## config.mk

```make
export PLATFORM = ihp-sg13g2
export DESIGN_NAME = spine_link_buffer
export DESIGN_NICKNAME = d
export VERILOG_FILES = /design/src/rtl/noc_pkg.sv /design/src/rtl/spine_sync_fifo.sv /design/src/rtl/spine_link_buffer.sv
export SDC_FILE = /design/constraint.sdc
export NUM_CORES = 1
export LEC_CHECK = 0
export ABC_AREA = 1
export BUFFER_PORTS_ARGS = -buffer_cell sg13g2_buf_2
export CAP_MARGIN = 20
export CORE_UTILIZATION = 30
export CTS_CLUSTER_DIAMETER = 120
export CTS_CLUSTER_SIZE = 5
export DETAILED_ROUTE_END_ITERATION = 8
export GPL_ROUTABILITY_DRIVEN = 0
export GPL_TIMING_DRIVEN = 0
export SLEW_MARGIN = 20
export SYNTH_ARGS = -nofsm -noshare
export SYNTH_HDL_FRONTEND = slang
export SYNTH_SLANG_ARGS = --single-unit
export TNS_END_PERCENT = 30
```

## constraint.sdc

```tcl
create_clock -name clk -period 1.4 [get_ports clk]
set_clock_uncertainty 0.15 [all_clocks]
set_input_delay 0.07 -clock clk [delete_from_list [all_inputs] [get_ports clk]]
set_output_delay 0.07 -clock clk [all_outputs]
set_load 0.1 [all_outputs]
```

## src/rtl/noc_pkg.sv

```systemverilog
// Shared NoC definitions: flit geometry and the destination-field accessor
// used wherever a hop needs the target address of a head flit.
package noc_pkg;

    localparam int DWIDTH   = 16;
    localparam int DEST_W   = 6;
    localparam int DEST_MSB = 15;
    localparam int DEST_LSB = 10;

    function automatic logic [DEST_W-1:0] dest_of(input logic [DWIDTH-1:0] flit);
        return flit[DEST_MSB:DEST_LSB];
    endfunction

endpackage

```

## src/rtl/spine_sync_fifo.sv

```systemverilog
// Single-clock FIFO with first-word-fall-through read from registered storage.
// The caller guarantees push is never asserted while full without a pop.
module spine_sync_fifo #(
    parameter int DWIDTH = 16,
    parameter int DEPTH  = 8,
    parameter int AW     = $clog2(DEPTH)
) (
    input  logic              clk,
    input  logic              rst,
    input  logic              push,
    input  logic [DWIDTH-1:0] push_data,
    input  logic              pop,
    output logic [DWIDTH-1:0] pop_data,
    output logic [AW:0]       count,
    output logic              full,
    output logic              empty
);

    localparam logic [AW-1:0] PTR_ONE  = 1;
    localparam logic [AW:0]   CNT_ONE  = 1;
    localparam logic [AW:0]   CNT_FULL = (AW+1)'(DEPTH);

    logic [DWIDTH-1:0] mem [DEPTH];
    logic [AW-1:0]     wr_ptr;
    logic [AW-1:0]     rd_ptr;

    // Storage is not reset: occupancy, not contents, decides what is visible.
    always_ff @(posedge clk) begin
        if (push) begin
            mem[wr_ptr] <= push_data;
        end
    end

    always_ff @(posedge clk or posedge rst) begin
        if (rst) begin
            wr_ptr <= '0;
            rd_ptr <= '0;
            count  <= '0;
        end else begin
            if (push) wr_ptr <= wr_ptr + PTR_ONE;
            if (pop)  rd_ptr <= rd_ptr + PTR_ONE;
            case ({push, pop})
                2'b10:   count <= count + CNT_ONE;
                2'b01:   count <= count - CNT_ONE;
                default: count <= count;
            endcase
        end
    end

    assign pop_data = mem[rd_ptr];
    assign full     = (count == CNT_FULL);
    assign empty    = (count == '0);

endmodule

```

## src/rtl/spine_link_buffer.sv

```systemverilog
// Elastic egress stage behind a router spine output: absorbs the valid-only
// flit stream, re-presents it as valid/ready, and reports drops and stalls.
module spine_link_buffer
    import noc_pkg::*;
#(
    parameter int DWIDTH      = noc_pkg::DWIDTH,
    parameter int DEPTH       = 8,
    parameter int DEST_W      = noc_pkg::DEST_W,
    parameter int STALL_LIMIT = 64,
    parameter int CNT_W       = 8
) (
    input  logic                     clk,
    input  logic                     reset,
    input  logic [DWIDTH-1:0]        rtr_data,
    input  logic                     rtr_valid,
    output logic [DWIDTH-1:0]        link_data,
    output logic                     link_valid,
    input  logic                     link_ready,
    output logic [DEST_W-1:0]        link_dest_addr,
    output logic [$clog2(DEPTH):0]   fifo_count,
    output logic                     fifo_full,
    output logic                     fifo_empty,
    output logic                     drop_pulse,
    output logic [CNT_W-1:0]         drop_cnt,
    output logic                     stall_alarm
);

    localparam int              SW        = $clog2(STALL_LIMIT + 1);
    localparam logic [SW-1:0]   STALL_MAX = SW'(STALL_LIMIT);
    localparam logic [SW-1:0]   STALL_PRE = SW'(STALL_LIMIT - 1);
    localparam logic [SW-1:0]   STALL_ONE = 1;
    localparam logic [CNT_W-1:0] DROP_ONE = 1;

    logic              push;
    logic              pop;
    logic              overflow;
    logic [DWIDTH-1:0] head;
    logic [SW-1:0]     stall_cnt;

    // Handshake: a flit transfers on a rising edge where link_valid && link_ready;
    // once link_valid is high, link_data/link_dest_addr hold until that transfer.
    // The router side has no ready, so a flit arriving while full with no pop is lost.
    assign pop      = link_valid && link_ready;
    assign push     = rtr_valid && (!fifo_full || pop);
    assign overflow = rtr_valid && fifo_full && !pop;

    spine_sync_fifo #(
        .DWIDTH (DWIDTH),
        .DEPTH  (DEPTH)
    ) u_fifo (
        .clk       (clk),
        .rst       (reset),
        .push      (push),
        .push_data (rtr_data),
        .pop       (pop),
        .pop_data  (head),
        .count     (fifo_count),
        .full      (fifo_full),
        .empty     (fifo_empty)
    );

    assign link_valid     = !fifo_empty;
    assign link_data      = fifo_empty ? '0 : head;
    assign link_dest_addr = dest_of(link_data);

    always_ff @(posedge clk or posedge reset) begin
        if (reset) begin
            drop_pulse <= 1'b0;
            drop_cnt   <= '0;
        end else begin
            drop_pulse <= overflow;
            if (overflow && (drop_cnt != '1)) begin
                drop_cnt <= drop_cnt + DROP_ONE;
            end
        end
    end

    // Alarm sets on the same edge the counter reaches the limit.
    always_ff @(posedge clk or posedge reset) begin
        if (reset) begin
            stall_cnt   <= '0;
            stall_alarm <= 1'b0;
        end else if (pop || fifo_empty) begin
            stall_cnt   <= '0;
            stall_alarm <= 1'b0;
        end else begin
            if (stall_cnt != STALL_MAX) begin
                stall_cnt <= stall_cnt + STALL_ONE;
            end
            if (stall_cnt >= STALL_PRE) begin
                stall_alarm <= 1'b1;
            end
        end
    end

endmodule

```

# Word-level counts from Yosys, hierarchy flattened
# Memory sizes are Yosys's and may differ from the RTL's.
# Cells that the tools add are included.
[classes]
add_sub_neg = 6
reduce_logical = 14
n_eq_ne = 5
magnitude_cmp = 1
muxes = 8
[ops]
columns = ["op", "count"]
rows = [
  ["$mux 16", 1],
  ["$mux 7", 2],
  ["$add 8x1->8 const B", 1],
  ["$ne 8x8->1 const B", 1],
  ["$pmux 4 s2", 1],
  ["$add 7x1->7 const B", 1],
  ["$ge 7x6->1 const B", 1],
  ["$ne 7x7->1 const B", 1],
  ["$add 3x1->3 const B", 2],
  ["$reduce_bool 2->1", 3],
  ["$logic_and 1x1->1", 5],
  ["$add 4x1->4 const B", 1],
  ["$eq 4x4->1 const B", 1],
  ["$logic_not 4->1", 1],
  ["$mux 1", 4],
  ["$sub 4x1->4 const B", 1],
  ["$logic_not 1->1", 3],
  ["$eq 2x1->1 const B", 1],
  ["$eq 2x2->1 const B", 1],
  ["$logic_or 1x1->1", 2],
]
[word_totals]
elab_cells = 42
input_bits = 20
ramBits = 128
ff_bits = 27
memories = 1
output_inout_bits = 39
[memory_table]
columns = ["name", "depth", "word_bits", "rd", "rd_clocked_by_memory_dff", "write_ports", "line_no", "text"]
rows = [
  ["u_fifo.mem", 8, 16, 1, 0, 1, "spine_sync_fifo.sv:23", "logic [DWIDTH-1:0] mem [DEPTH];"],
]

# Longest topological paths before layout
# Gate-level depths: netlist of the first run.
[depth]
word_depth = 7
ltp_mapped = 10
mapped_depth_nobuf = 10

# Cells and area by module
# A second synthesis of the first run with hierarchy kept.
[unflattened]
hier_cells = 826
hier_area_um2 = 13694.6
[by_module_without_submodules]
columns = ["mod", "n_inst", "seq_area_each_um2", "cells_each", "area_each_um2"]
rows = [
  ["spine_sync_fifo", 1, 6760.5, 712, 12050.8],
  ["spine_link_buffer", 1, 832.8, 114, 1643.8],
]

# Worst setup path before layout of the first run
# OpenSTA, ideal clock, no wires.
[synth_path]
kind = "reg2out"
startpoint = "register u_fifo.count[0]"
endpoint = "output port link_dest_addr[0]"
setup_slack_ns = -0.997
stages_incl_launch_ff = 7
required_time_ns = 1.180
n_path_buf = 3
t_arrival_ns = 2.177
cell_sequence = "dfrbpq_1 > nor2_2 > nand3_1 > buf_4 > buf_1 > and3_1 > buf_1"
[synth_between]
elab_chain_cells = 2
[synth_lines]
columns = ["item", "line_no", "text"]
rows = [
  ["start, declared", "spine_sync_fifo.sv:14", "output logic [AW:0] count,"],
  ["start signal, assigned", "spine_sync_fifo.sv:43", "2'b10: count <= count + CNT_ONE;"],
  ["start signal, assigned", "spine_sync_fifo.sv:44", "2'b01: count <= count - CNT_ONE;"],
  ["start signal, assigned", "spine_sync_fifo.sv:45", "default: count <= count;"],
  ["$logic_not 4->1", "spine_sync_fifo.sv:52", "assign empty = (count == '0);"],
  ["$mux 16", "spine_link_buffer.sv:63", "assign link_data = fifo_empty ? '0 : head;"],
  ["end, declared", "spine_link_buffer.sv:19", "output logic [DEST_W-1:0] link_dest_addr,"],
]
# No other way between the ends.

# Worst setup path in the final report of the first run
[layout_path]
startpoint = "register u_fifo.rd_ptr[0]"
endpoint = "output port link_dest_addr[2]"
[layout_between]
elab_chain_cells = 2
[layout_lines]
columns = ["item", "line_no", "text"]
rows = [
  ["start, declared", "spine_sync_fifo.sv:25", "logic [AW-1:0] rd_ptr;"],
  ["start signal, assigned", "spine_sync_fifo.sv:41", "if (pop) rd_ptr <= rd_ptr + PTR_ONE;"],
  ["$mem_v2 8x16", "n/a", ""],
  ["$mux 16", "spine_link_buffer.sv:63", ""],
]
# No other way between the ends.

==> impl_metrics.yaml, run 1 <==
pwr:
  cell_internal_pwr_uw: 18300
  p_comb_share_pct: 47.8
  p_sw_uw: 8843
  p_clk_share_pct: 18.3
  seqPwrFrac_pct: 33.9
  powerDensity_nw_per_um2: 1317
  peakVddDrop_mv: 39.65
  p_leak_uw: 1.684
  finalPower_uw: 27140
  p_sw_share_pct: 32.58
synthesis:
  ys_types: 26
  seq_area_frac_synth_pct: 55.89
  yosysWarnings: 1
  synth.area.top_cells: "dfrbpq_1 (56%), o21ai_1 (8.9%), nand2_1 (8.6%)"
  synth_top_area_share_pct: 55.89
  ys_ff_latch: 155
  yosysTopAreaCell: "dfrbpq_1"
  synthCells: 802
  synth_area_um2: 13590
  syn_area_per_cell_um2: 16.94
placed_design:
  dp_cells: 1036
  port_buffers: 58
  preCtsSetupSlack_ns: -0.4919
  dp_hpwl_mm: 24.09
drt:
  firstDrtPassIters: 4
  wl_per_cell_um: 29.64
  num_vias: 6817
  viasPerCell: 5.857
  remaining_drc_errors: 0
  drt_iter0_markers: 370
  wl_mm: 34.51
  ant_nets: 0
timing:
  max_slew_margin_pct: 88.24
  rsz0062_at_grt: "true"
  drv_fanout: 1
  worst_pin_slew_ns: 0.2950
  drv_slew: 0
  fmax_mhz: 572.1
  hold_violations: 0
  fin_ws_ns: -0.3479
  finalSetupViolCount: 50
  fin_crit_ns: 1.748
  finalSetupTns_ns: -6.316
  layout_worst_path_cycle_share_pct: 124.8
global_routing:
  antenna_found_initial: 0
  grt_remaining_overflow: 0
  grt_pass1_vias: 6924
  grt_util_all_layers_pct: 7.297
  grt_pass1_wl_mm: 50.35
  grt_start_max_net_pins: 17
cts:
  clock-sinks: 155
  clk_path_buf_depth: 3
  clk_pin_slew_ns: 0.03
  clock_latency_ns: 0.37
  cts_root_buffer: "buf_8"
  cts_buffers: 49
  cts_tree: "done"
  htreeDepth: 5
setup_path:
  crit_arrival_ns: 1.53
  path_max_fanout: 7
  rr_worst_depth: 11
  cp-start-kind: "flop"
  endpoint_kind: "primary output"
  cp.required_ns: 1.18
  critical_path_class: "flop to primary output"
cells_and_area:
  regArea_um2: 7611
  layout.nets: 1180
  fillers: 2462
  final_common_cell: "dfrbpq_1"
  multi_input_area_um2: 5002
  drive_gt1_share_pct: 27.66
  most-common-layout-cells: "dfrbpq_1 (145), o21ai_1 (133), tiehi (128)"
  final_cells: 1164
  final_core_util_pct: 46.73
  diodes: 0
  syn2layout_area_growth_pct: 51.70
floorplanning:
  core-area_um2: 44110
  die_x_um: 247.8
  start_util_pct: 30.80
  die_y_um: 247.8
  die-area_um2: 61410
  row_count: 55
  tapCellCount: 0
  io_pins: 59
status:
  run_status: "complete, but fails checks"
  violations: "max-fanout violations, negative setup slack"
job:
  drv_cap: 0
worst_hold_path:
  hp-class: "flop to flop"
  worstHoldPathCells: 1
-- layer usage --
layer | global-route usage (%) | wire length [um]
Metal2 | 18.40 | 17980
Metal3 | 11.41 | 14760
Metal4 | 0.09902 | 1748
Metal5 | 0 | 17
-- through the flow --
| stage | hold slack (ns) | area, um^2 |
|---|---|---|
| finish | 0.1269 | 20610 |
| CTS | 0.1277 | 19810 |
| floorplan | 0.04155 | 14750 |
| global placement | 0.1196 | 15280 |
| global route | 0.1427 | 20610 |
| detailed placement | 0.1178 | 15640 |
-- cell usage after synthesis (all sizes together) --
master / instances
nor3: 7
xnor2: 12
nand4: 1
o21ai: 133
nor2b: 7
buf: 61
nand3: 76
tiehi: 1
dfrbpq: 155
nand2: 164
and2: 2
nand3b: 1
a21oi: 19
and3: 16
nand2b: 66
nor4: 1
inv: 40
a22oi: 19
nor2: 21
-- power by group through the flow --
stage	combinational [uW]	clock [uW]	sequential, uW
final	13000	4970	9210
after global routing	13600	5200	9310
after CTS	12000	4970	9130
after detailed placement	8780	0	9130
after global placement	8430	0	9090
after floorplan	6490	0	9240
-- cells by family after synthesis --
kind of cell / Yosys count / share of synthesized area, %
AO/OA/AOI/OAI: 171 / 11.67
XOR/XNOR: 12 / 1.282
other: 1 / 0.05342
buffers and inverters: 101 / 8.628
AND/OR/NAND/NOR: 362 / 22.48
flip-flops: 155 / 55.89
-- timing repair --
item	in CTS	in global routing
pin swaps	36	29
hold buffers	19	0
resized for setup	264	89
endpoints found under the hold margin	153	0
setup buffers	59	18
setup endpoints to repair	149	166
-- state kept, by name, summed over array words and instances, names as in the netlist --
signal / flops
u_fifo.wr_ptr: 3
stall_cnt: 7
drop_cnt: 8
u_fifo.count: 4
stall_alarm: 1
u_fifo.mem: 128
u_fifo.rd_ptr: 3
drop_pulse: 1
-- path summary, 6_finish.rpt --
path | startpoint | endpoint | slack, ns
max | u_fifo.rd_ptr[0]$_DFFE_PP0P_ | link_dest_addr[2] | -0.35
min | stall_cnt[0]$_DFFE_PP0P_ | stall_cnt[0]$_DFFE_PP0P_ | 0.13
max reg2reg | u_fifo.count[1]$_DFFE_PP0P_ | u_fifo.mem[6][14]$_DFFE_PP_ | -0.04
min reg2reg | stall_cnt[0]$_DFFE_PP0P_ | stall_cnt[0]$_DFFE_PP0P_ | 0.13
max in group asynchronous | reset | drop_cnt[7]$_DFFE_PP0P_ | 0.28
min in group asynchronous | reset | drop_cnt[1]$_DFFE_PP0P_ | 0.37
-- area by class of cell --
cell class	instances	share of cell area [%]
repair buffers	186	18.78
clock buffers	50	7.333
multi-input cells	545	24.27
tie cells	128	4.507
flip-flops and latches	155	36.93
inverters	40	1.241
plain buffers	55	6.805
clock inverters	5	0.1321
-- worst max-delay path: stages (launching register included) --
cell and delay (ns):
dfrbpq_2 0.19, buf_8 0.09, inv_8 0.05, buf_16 0.08, buf_16 0.08, nand2b_1 0.04, nand3_1 0.14, nand3_1 0.11
and3_2 0.20, buf_16 0.09, buf_16 0.08
(Power assumes the default switching activity.)
==> inputs of run 2 (changes only) <==
--- a/config.mk
+++ b/config.mk
@@ -5,7 +5,6 @@
 export SDC_FILE = /design/constraint.sdc
 export NUM_CORES = 1
 export LEC_CHECK = 0
-export ABC_AREA = 1
 export BUFFER_PORTS_ARGS = -buffer_cell sg13g2_buf_2
 export CAP_MARGIN = 20
 export CORE_UTILIZATION = 30
==> run 2 against run 1 <==
The flow still finishes with violations (max-fanout violations, negative setup slack). Sequential power is 3.3% higher. Hold slack improved by 0.038 ns. Via count decreased by 21%. Final cell count decreased by 18%. Sequential cell count is the same. Clock power about the same. Wire length shrank 16%. Register-to-register slack lost 0.05 ns. Die area rose by 0.89%. Sequential share of layout area rose by 1.8 points. Global-route usage decreased by 1.0 points. Critical path type unchanged. Critical endpoint is now link_dest_addr[1].
==> impl_metrics.yaml, run 2 <==
cts:
  htreeDepth: 5
  clk_pin_slew_ns: 0.02
  cts_buffers: 49
  cts_root_buffer: "buf_8"
  clock-sinks: 155
  clk_path_buf_depth: 3
  cts_tree: "done"
  clock_latency_ns: 0.37
cells_and_area:
  most-common-layout-cells: "mux2_1 (180), dfrbpq_1 (148), tiehi (128)"
  reg_top3: "u_fifo.mem: 128 flops, drop_cnt: 8 flops, stall_cnt: 7 flops"
  drive_gt1_share_pct: 22.90
  diodes: 0
  final_core_util_pct: 43.48
  final_cells: 952
  largest_reg_flops: 128
  syn2layout_area_growth_pct: 43.19
  largest_register: "u_fifo.mem"
  final_common_cell: "mux2_1"
  layout.nets: 967
  finalInstanceArea_um2: 19660
timing:
  finalSetupTns_ns: -8.308
  finalHoldWorstSlack_ns: 0.1648
  hold_violations: 0
  fmax_mhz: 596.4
  fin_ws_ns: -0.2767
  max_slew_margin_pct: 90.48
  layout_worst_path_cycle_share_pct: 119.8
  drv_slew: 0
  drv_fanout: 1
  finalSetupViolCount: 96
  worst_pin_slew_ns: 0.2386
  rsz0062_at_grt: "true"
  fin_crit_ns: 1.677
pwr:
  p_clk_share_pct: 18.2
  peakVddDrop_mv: 26.26
  seqPwrFrac_pct: 34.9
  p_sw_uw: 8473
  cell_internal_pwr_uw: 18740
  p_leak_uw: 1.797
  powerDensity_nw_per_um2: 1384
  p_sw_share_pct: 31.14
  p_comb_share_pct: 46.9
setup_path:
  cp-start-kind: "flop"
  cp.required_ns: 1.18
  crit_arrival_ns: 1.46
  critical_path_class: "flop to primary output"
  path_max_fanout: 8
  endpoint_kind: "primary output"
  rr_worst_depth: 10
job:
  drv_cap: 0
drt:
  viasPerCell: 5.681
  wl_per_cell_um: 30.55
  dr_wl_metal4_um: 891
  ant_nets: 0
  wl_mm: 29.08
  firstDrtPassIters: 4
  topRoutingLayerUsed: "Metal4"
  drt_iter0_markers: 312
  wl_metal2_mm: 16.09
  remaining_drc_errors: 0
  num_vias: 5408
  wl_metal3_mm: 12.10
global_routing:
  grt_pass1_wl_mm: 43.36
  grt_pass1_vias: 5760
  grt_start_max_net_pins: 17
  grt_remaining_overflow: 0
  grt_util_all_layers_pct: 6.259
  antenna_found_initial: 0
synthesis:
  seq_area_frac_synth_pct: 55.31
  yosysTopAreaCell: "dfrbpq_1"
  synthCells: 633
  yosysWarnings: 1
  synthFlopType: "dfrbpq_1"
  synth.most_common_cell: "mux2_1"
  synth_comb_area_leader: "multiplexers"
  synthSimpleGateAreaFrac_pct: 10.64
  synth_top_area_share_pct: 55.31
  syn_area_per_cell_um2: 21.69
  synth_area_um2: 13730
  synth-compound-area-share_pct: 3.184
  ys_ff_latch: 155
  synth-xor-area-share_pct: 1.480
  ys_top_cells_by_count: "mux2_1 (180), dfrbpq_1 (155), buf_1 (48)"
  ys_types: 32
  synth.area.top_cells: "dfrbpq_1 (55%), mux2_1 (24%), buf_1 (2.5%)"
  yosys-mux-area-fraction_pct: 23.79
floorplanning:
  die_y_um: 248.9
  die-area_um2: 61960
  row_count: 56
  die_x_um: 248.9
  tapCellCount: 0
  core-area_um2: 45210
  start_util_pct: 30.36
  io_pins: 59
status:
  run_status: "complete, but fails checks"
  violations: "max-fanout violations, negative setup slack"
placed_design:
  port_buffers: 42
  dp_hpwl_mm: 19.54
  dp_cells: 833
  dpl_cell_area_um2: 15550
worst_hold_path:
  worstHoldPathCells: 1
  hp-class: "flop to flop"
## run 2: cells by family after synthesis
kind of cell              Yosys count
muxes                             180
buffers and inverters              74
other                               1
AOI/OAI and AO/OA                  47
xor gates and xnor gates           14
DFF                               155
and+or+nand+nor                   162
## run 2: critical path, cell delays in order, from the launching register on
cell and delay, ns:
dfrbpq_2 0.20, buf_2 0.13, buf_8 0.12, mux2_1 0.16
o21ai_1 0.10, nor3_2 0.17, buf_8 0.12, buf_16 0.08
## run 2: stage by stage
step	total power (uW)	worst slack (ns)
floorplan	16760	-0.6432
global placement	18530	-0.4693
detailed placement	18810	-0.5736
CTS	26960	-0.3024
global route	28280	-0.3739
finish	27210	-0.2767
## run 2: power by group through the flow
stage               Clock [uW]  Combinational (uW)  Sequential, uW
floorplan                    0                7320            9440
global placement             0                9100            9430
detailed placement           0                9340            9470
CTS                       4990               12500            9490
global route              5210               13400            9670
finish                    4950               12800            9510
## run 2: area by class of cell
cell class / instances / area [um^2]
inverter: 6 / 36.29
buffer: 61 / 1187
fill: 2569 / 25560
sequential: 155 / 7606
clock buffer: 51 / 1519
multi-input combinational: 403 / 5539
timing repair buffer: 143 / 2814
tie: 128 / 929.0
clock inverter: 5 / 27.22
## run 2: path summary, 6_finish.rpt
path | end | slack, ns | startpoint
min in group asynchronous | stall_cnt[6]$_DFFE_PP0P_ | 0.33 | reset
max in group asynchronous | u_fifo.count[3]$_DFFE_PP0P_ | 0.21 | reset
max | link_dest_addr[1] | -0.28 | u_fifo.rd_ptr[1]$_DFFE_PP0P_
max reg2reg | u_fifo.mem[1][15]$_DFFE_PP_ | -0.09 | u_fifo.count[2]$_DFFE_PP0P_
min | u_fifo.mem[2][4]$_DFFE_PP_ | 0.16 | u_fifo.mem[2][4]$_DFFE_PP_
min reg2reg | u_fifo.mem[2][4]$_DFFE_PP_ | 0.16 | u_fifo.mem[2][4]$_DFFE_PP_
## run 2: timing repair
| item | CTS | global route |
|---|---|---|
| setup buffers | 38 | 16 |
| gates cloned | 0 | 0 |
| hold endpoints to repair | 147 | 0 |
| gates resized for setup | 189 | 25 |
| setup endpoints to repair | 122 | 118 |
| pin swaps | 28 | 18 |
| hold buffers | 19 | 0 |
## run 2: routing by layer
| metal | global-route usage [%] | vias to the layer above |
|---|---|---|
| Metal2 | 15.88 | 2486 |
| Metal3 | 9.680 | 87 |
| Metal5 | 0 | - |
| Metal1 | - | 2835 |
| Metal4 | 0.1052 | 0 |
==> inputs of run 3 (changes only) <==
--- a/config.mk
+++ b/config.mk
@@ -13,6 +13,7 @@
 export DETAILED_ROUTE_END_ITERATION = 8
 export GPL_ROUTABILITY_DRIVEN = 0
 export GPL_TIMING_DRIVEN = 0
+export SKIP_LAST_GASP = 1
 export SLEW_MARGIN = 20
 export SYNTH_ARGS = -nofsm -noshare
 export SYNTH_HDL_FRONTEND = slang
==> run 3 against run 2 <==
The run still ends with max-fanout violations, negative setup slack unresolved. Non-clock buffer count is 6 higher. Utilization is 0.85 points lower. Total power fell by 0.47%. Via count up 0.37%. Combinational power about the same. First-iteration DRC count is 8.3% lower. Setup slack better by 0.016 ns. Critical path depth up 2. Fmax up 0.96%. Critical endpoint is now u_fifo.mem[4][10]$_DFFE_PP_.
==> impl_metrics.yaml, run 3 (same netlist as run 2, synthesis figures left out) <==
cells_and_area:
  largest_reg_flops: 128
  finalInstanceArea_um2: 19270
  drive_gt1_share_pct: 21.82
  reg_top3: "u_fifo.mem: 128 flops, drop_cnt: 8 flops, stall_cnt: 7 flops"
  multi_input_area_um2: 5528
  diodes: 0
  layout.nets: 973
  regArea_um2: 7606
  syn2layout_area_growth_pct: 40.40
  final_core_util_pct: 42.63
  largest_register: "u_fifo.mem"
  fillers: 2613
  final_common_cell: "mux2_1"
  most-common-layout-cells: "mux2_1 (180), dfrbpq_1 (148), tiehi (128)"
drt:
  drt_iter0_markers: 286
  num_vias: 5428
  wl_mm: 28.60
  ant_nets: 0
  wl_per_cell_um: 29.85
  remaining_drc_errors: 0
  viasPerCell: 5.666
  dr_wl_metal4_um: 509
  firstDrtPassIters: 4
  wl_metal2_mm: 16.04
  wl_metal3_mm: 12.05
global_routing:
  grt_remaining_overflow: 0
  antenna_found_initial: 0
  grt_util_all_layers_pct: 6.158
  grt_start_max_net_pins: 17
  grt_pass1_wl_mm: 42.80
  grt_pass1_vias: 5761
setup_path:
  rr_worst_depth: 9
  crit_arrival_ns: 1.76
  timing.rr.start: "u_fifo.count[2]$_DFFE_PP0P_"
  critPathBufInv: 5
  critical_path.cell_chain: "buf_1 > nand2b_2 > nor4_2 > buf_2 > nor4_1 > buf_4 > buf_8 > buf_2 > mux2_1"
  cp.required_ns: 1.50
  critical_path_class: "flop to flop"
  endpoint_kind: "flop"
  path_max_fanout: 8
  max_stage_delay_ns: 0.20
  crit_path_frequent_cell: "buf_2"
  cp_slowest_cell: "dfrbpq_2"
  cp-startpoint: "u_fifo.count[2]$_DFFE_PP0P_"
  rr_endpoint: "u_fifo.mem[4][10]$_DFFE_PP_"
  path_delay_family: "buffers and inverters"
  cp-start-kind: "flop"
  r2r_slack_ns: -0.26
placed_design:
  dp_hpwl_mm: 19.54
  dpl_cell_area_um2: 15550
  port_buffers: 42
  preCtsSetupSlack_ns: -0.5736
timing:
  rsz0062_at_grt: "true"
  fmax_mhz: 602.1
  drv_fanout: 1
  hold_violations: 0
  finalHoldWorstSlack_ns: 0.1655
  fin_ws_ns: -0.2607
  drv_slew: 0
  worst_pin_slew_ns: 0.3648
  max_slew_margin_pct: 85.45
  finalSetupViolCount: 132
  fin_crit_ns: 1.661
  layout_worst_path_cycle_share_pct: 118.6
worst_hold_path:
  worstHoldPathCells: 1
  hp-class: "flop to flop"
  min_to: "u_fifo.mem[1][13]$_DFFE_PP_"
  hp-start: "u_fifo.mem[1][13]$_DFFE_PP_"
floorplanning:
  core-area_um2: 45210
  io_pins: 59
  row_count: 56
  tapCellCount: 0
  start_util_pct: 30.36
  die-area_um2: 61960
  die_y_um: 248.9
  die_x_um: 248.9
job:
  drv_cap: 0
pwr:
  peakVddDrop_mv: 24.70
  p_leak_uw: 1.803
  finalPower_uw: 27080
  powerDensity_nw_per_um2: 1405
cts:
  clk_pin_slew_ns: 0.03
  cts_buffers: 49
  clock-sinks: 155
  cts_root_buffer: "buf_8"
  cts_tree: "done"
  clock_latency_ns: 0.37
  htreeDepth: 5
  clk_path_buf_depth: 3
status:
  run_status: "complete, but fails checks"
  violations: "max-fanout violations, negative setup slack"
run 3: changes by cell type in the layout (fill, tap and decap cells not counted), sizes merged:
cell,previous run,this run
buf,236,242
run 3: what timing repair did:
item	in CTS	in global routing
pin swaps	21	14
setup endpoints to repair	122	129
hold buffers	19	0
setup buffers	38	21
endpoints found under the hold margin	147	0
resized for setup	144	29
run 3: through the flow:
stage / cells / TNS [ns]
floorplan: 760 / -23.04
global placement: 802 / -13.71
detailed placement: 833 / -33.23
CTS: 939 / -16.92
global route: 958 / -26.55
finish: 958 / -14.20
run 3: worst register-to-register path, stage delays in order (launching register included):
cell and delay [ns]:
dfrbpq_2 0.20, buf_1 0.08, nand2b_2 0.10, nor4_2 0.04
buf_2 0.10, nor4_1 0.17, buf_4 0.20, buf_8 0.11
buf_2 0.18, mux2_1 0.20
run 3: how the worst max path moves through the flow:
stage	endpoint	slack, ns	depth (start not counted)
6_report	u_fifo.mem[4][10]$_DFFE_PP_	-0.26	9
3_5_place_dp	link_dest_addr[4]	-0.57	9
2_1_floorplan	link_dest_addr[0]	-0.64	8
5_1_grt	link_dest_addr[2]	-0.35	8
4_1_cts	link_dest_addr[4]	-0.30	11
3_3_place_gp	link_dest_addr[3]	-0.47	8
run 3: area by class of cell:
class                           count  area share (%)
Buffer                             61           5.347
Clock buffer                       51           7.879
Clock inverter                      5          0.1412
Inverter                            6          0.1789
Multi-Input combinational cell    403           28.68
Sequential cell                   155           39.46
Tie cell                          128           4.820
Timing Repair Buffer              149           13.49
run 3: report_power, final:
part           switching (uW)  total, uW  internal, uW
clock network            1530       4940          3410
logic                    6190      12600          6450
registers                 729       9500          8770
total                    8450      27100         18600
run 3: layer usage:
metal / vias up / GRT usage [%] / part of all wire, %
Metal4: 0 / 0.1052 / 1.8
Metal3: 88 / 9.608 / 42
Metal1: 2848 / - / -
Metal2: 2492 / 15.52 / 56
Metal5: - / 0 / 0
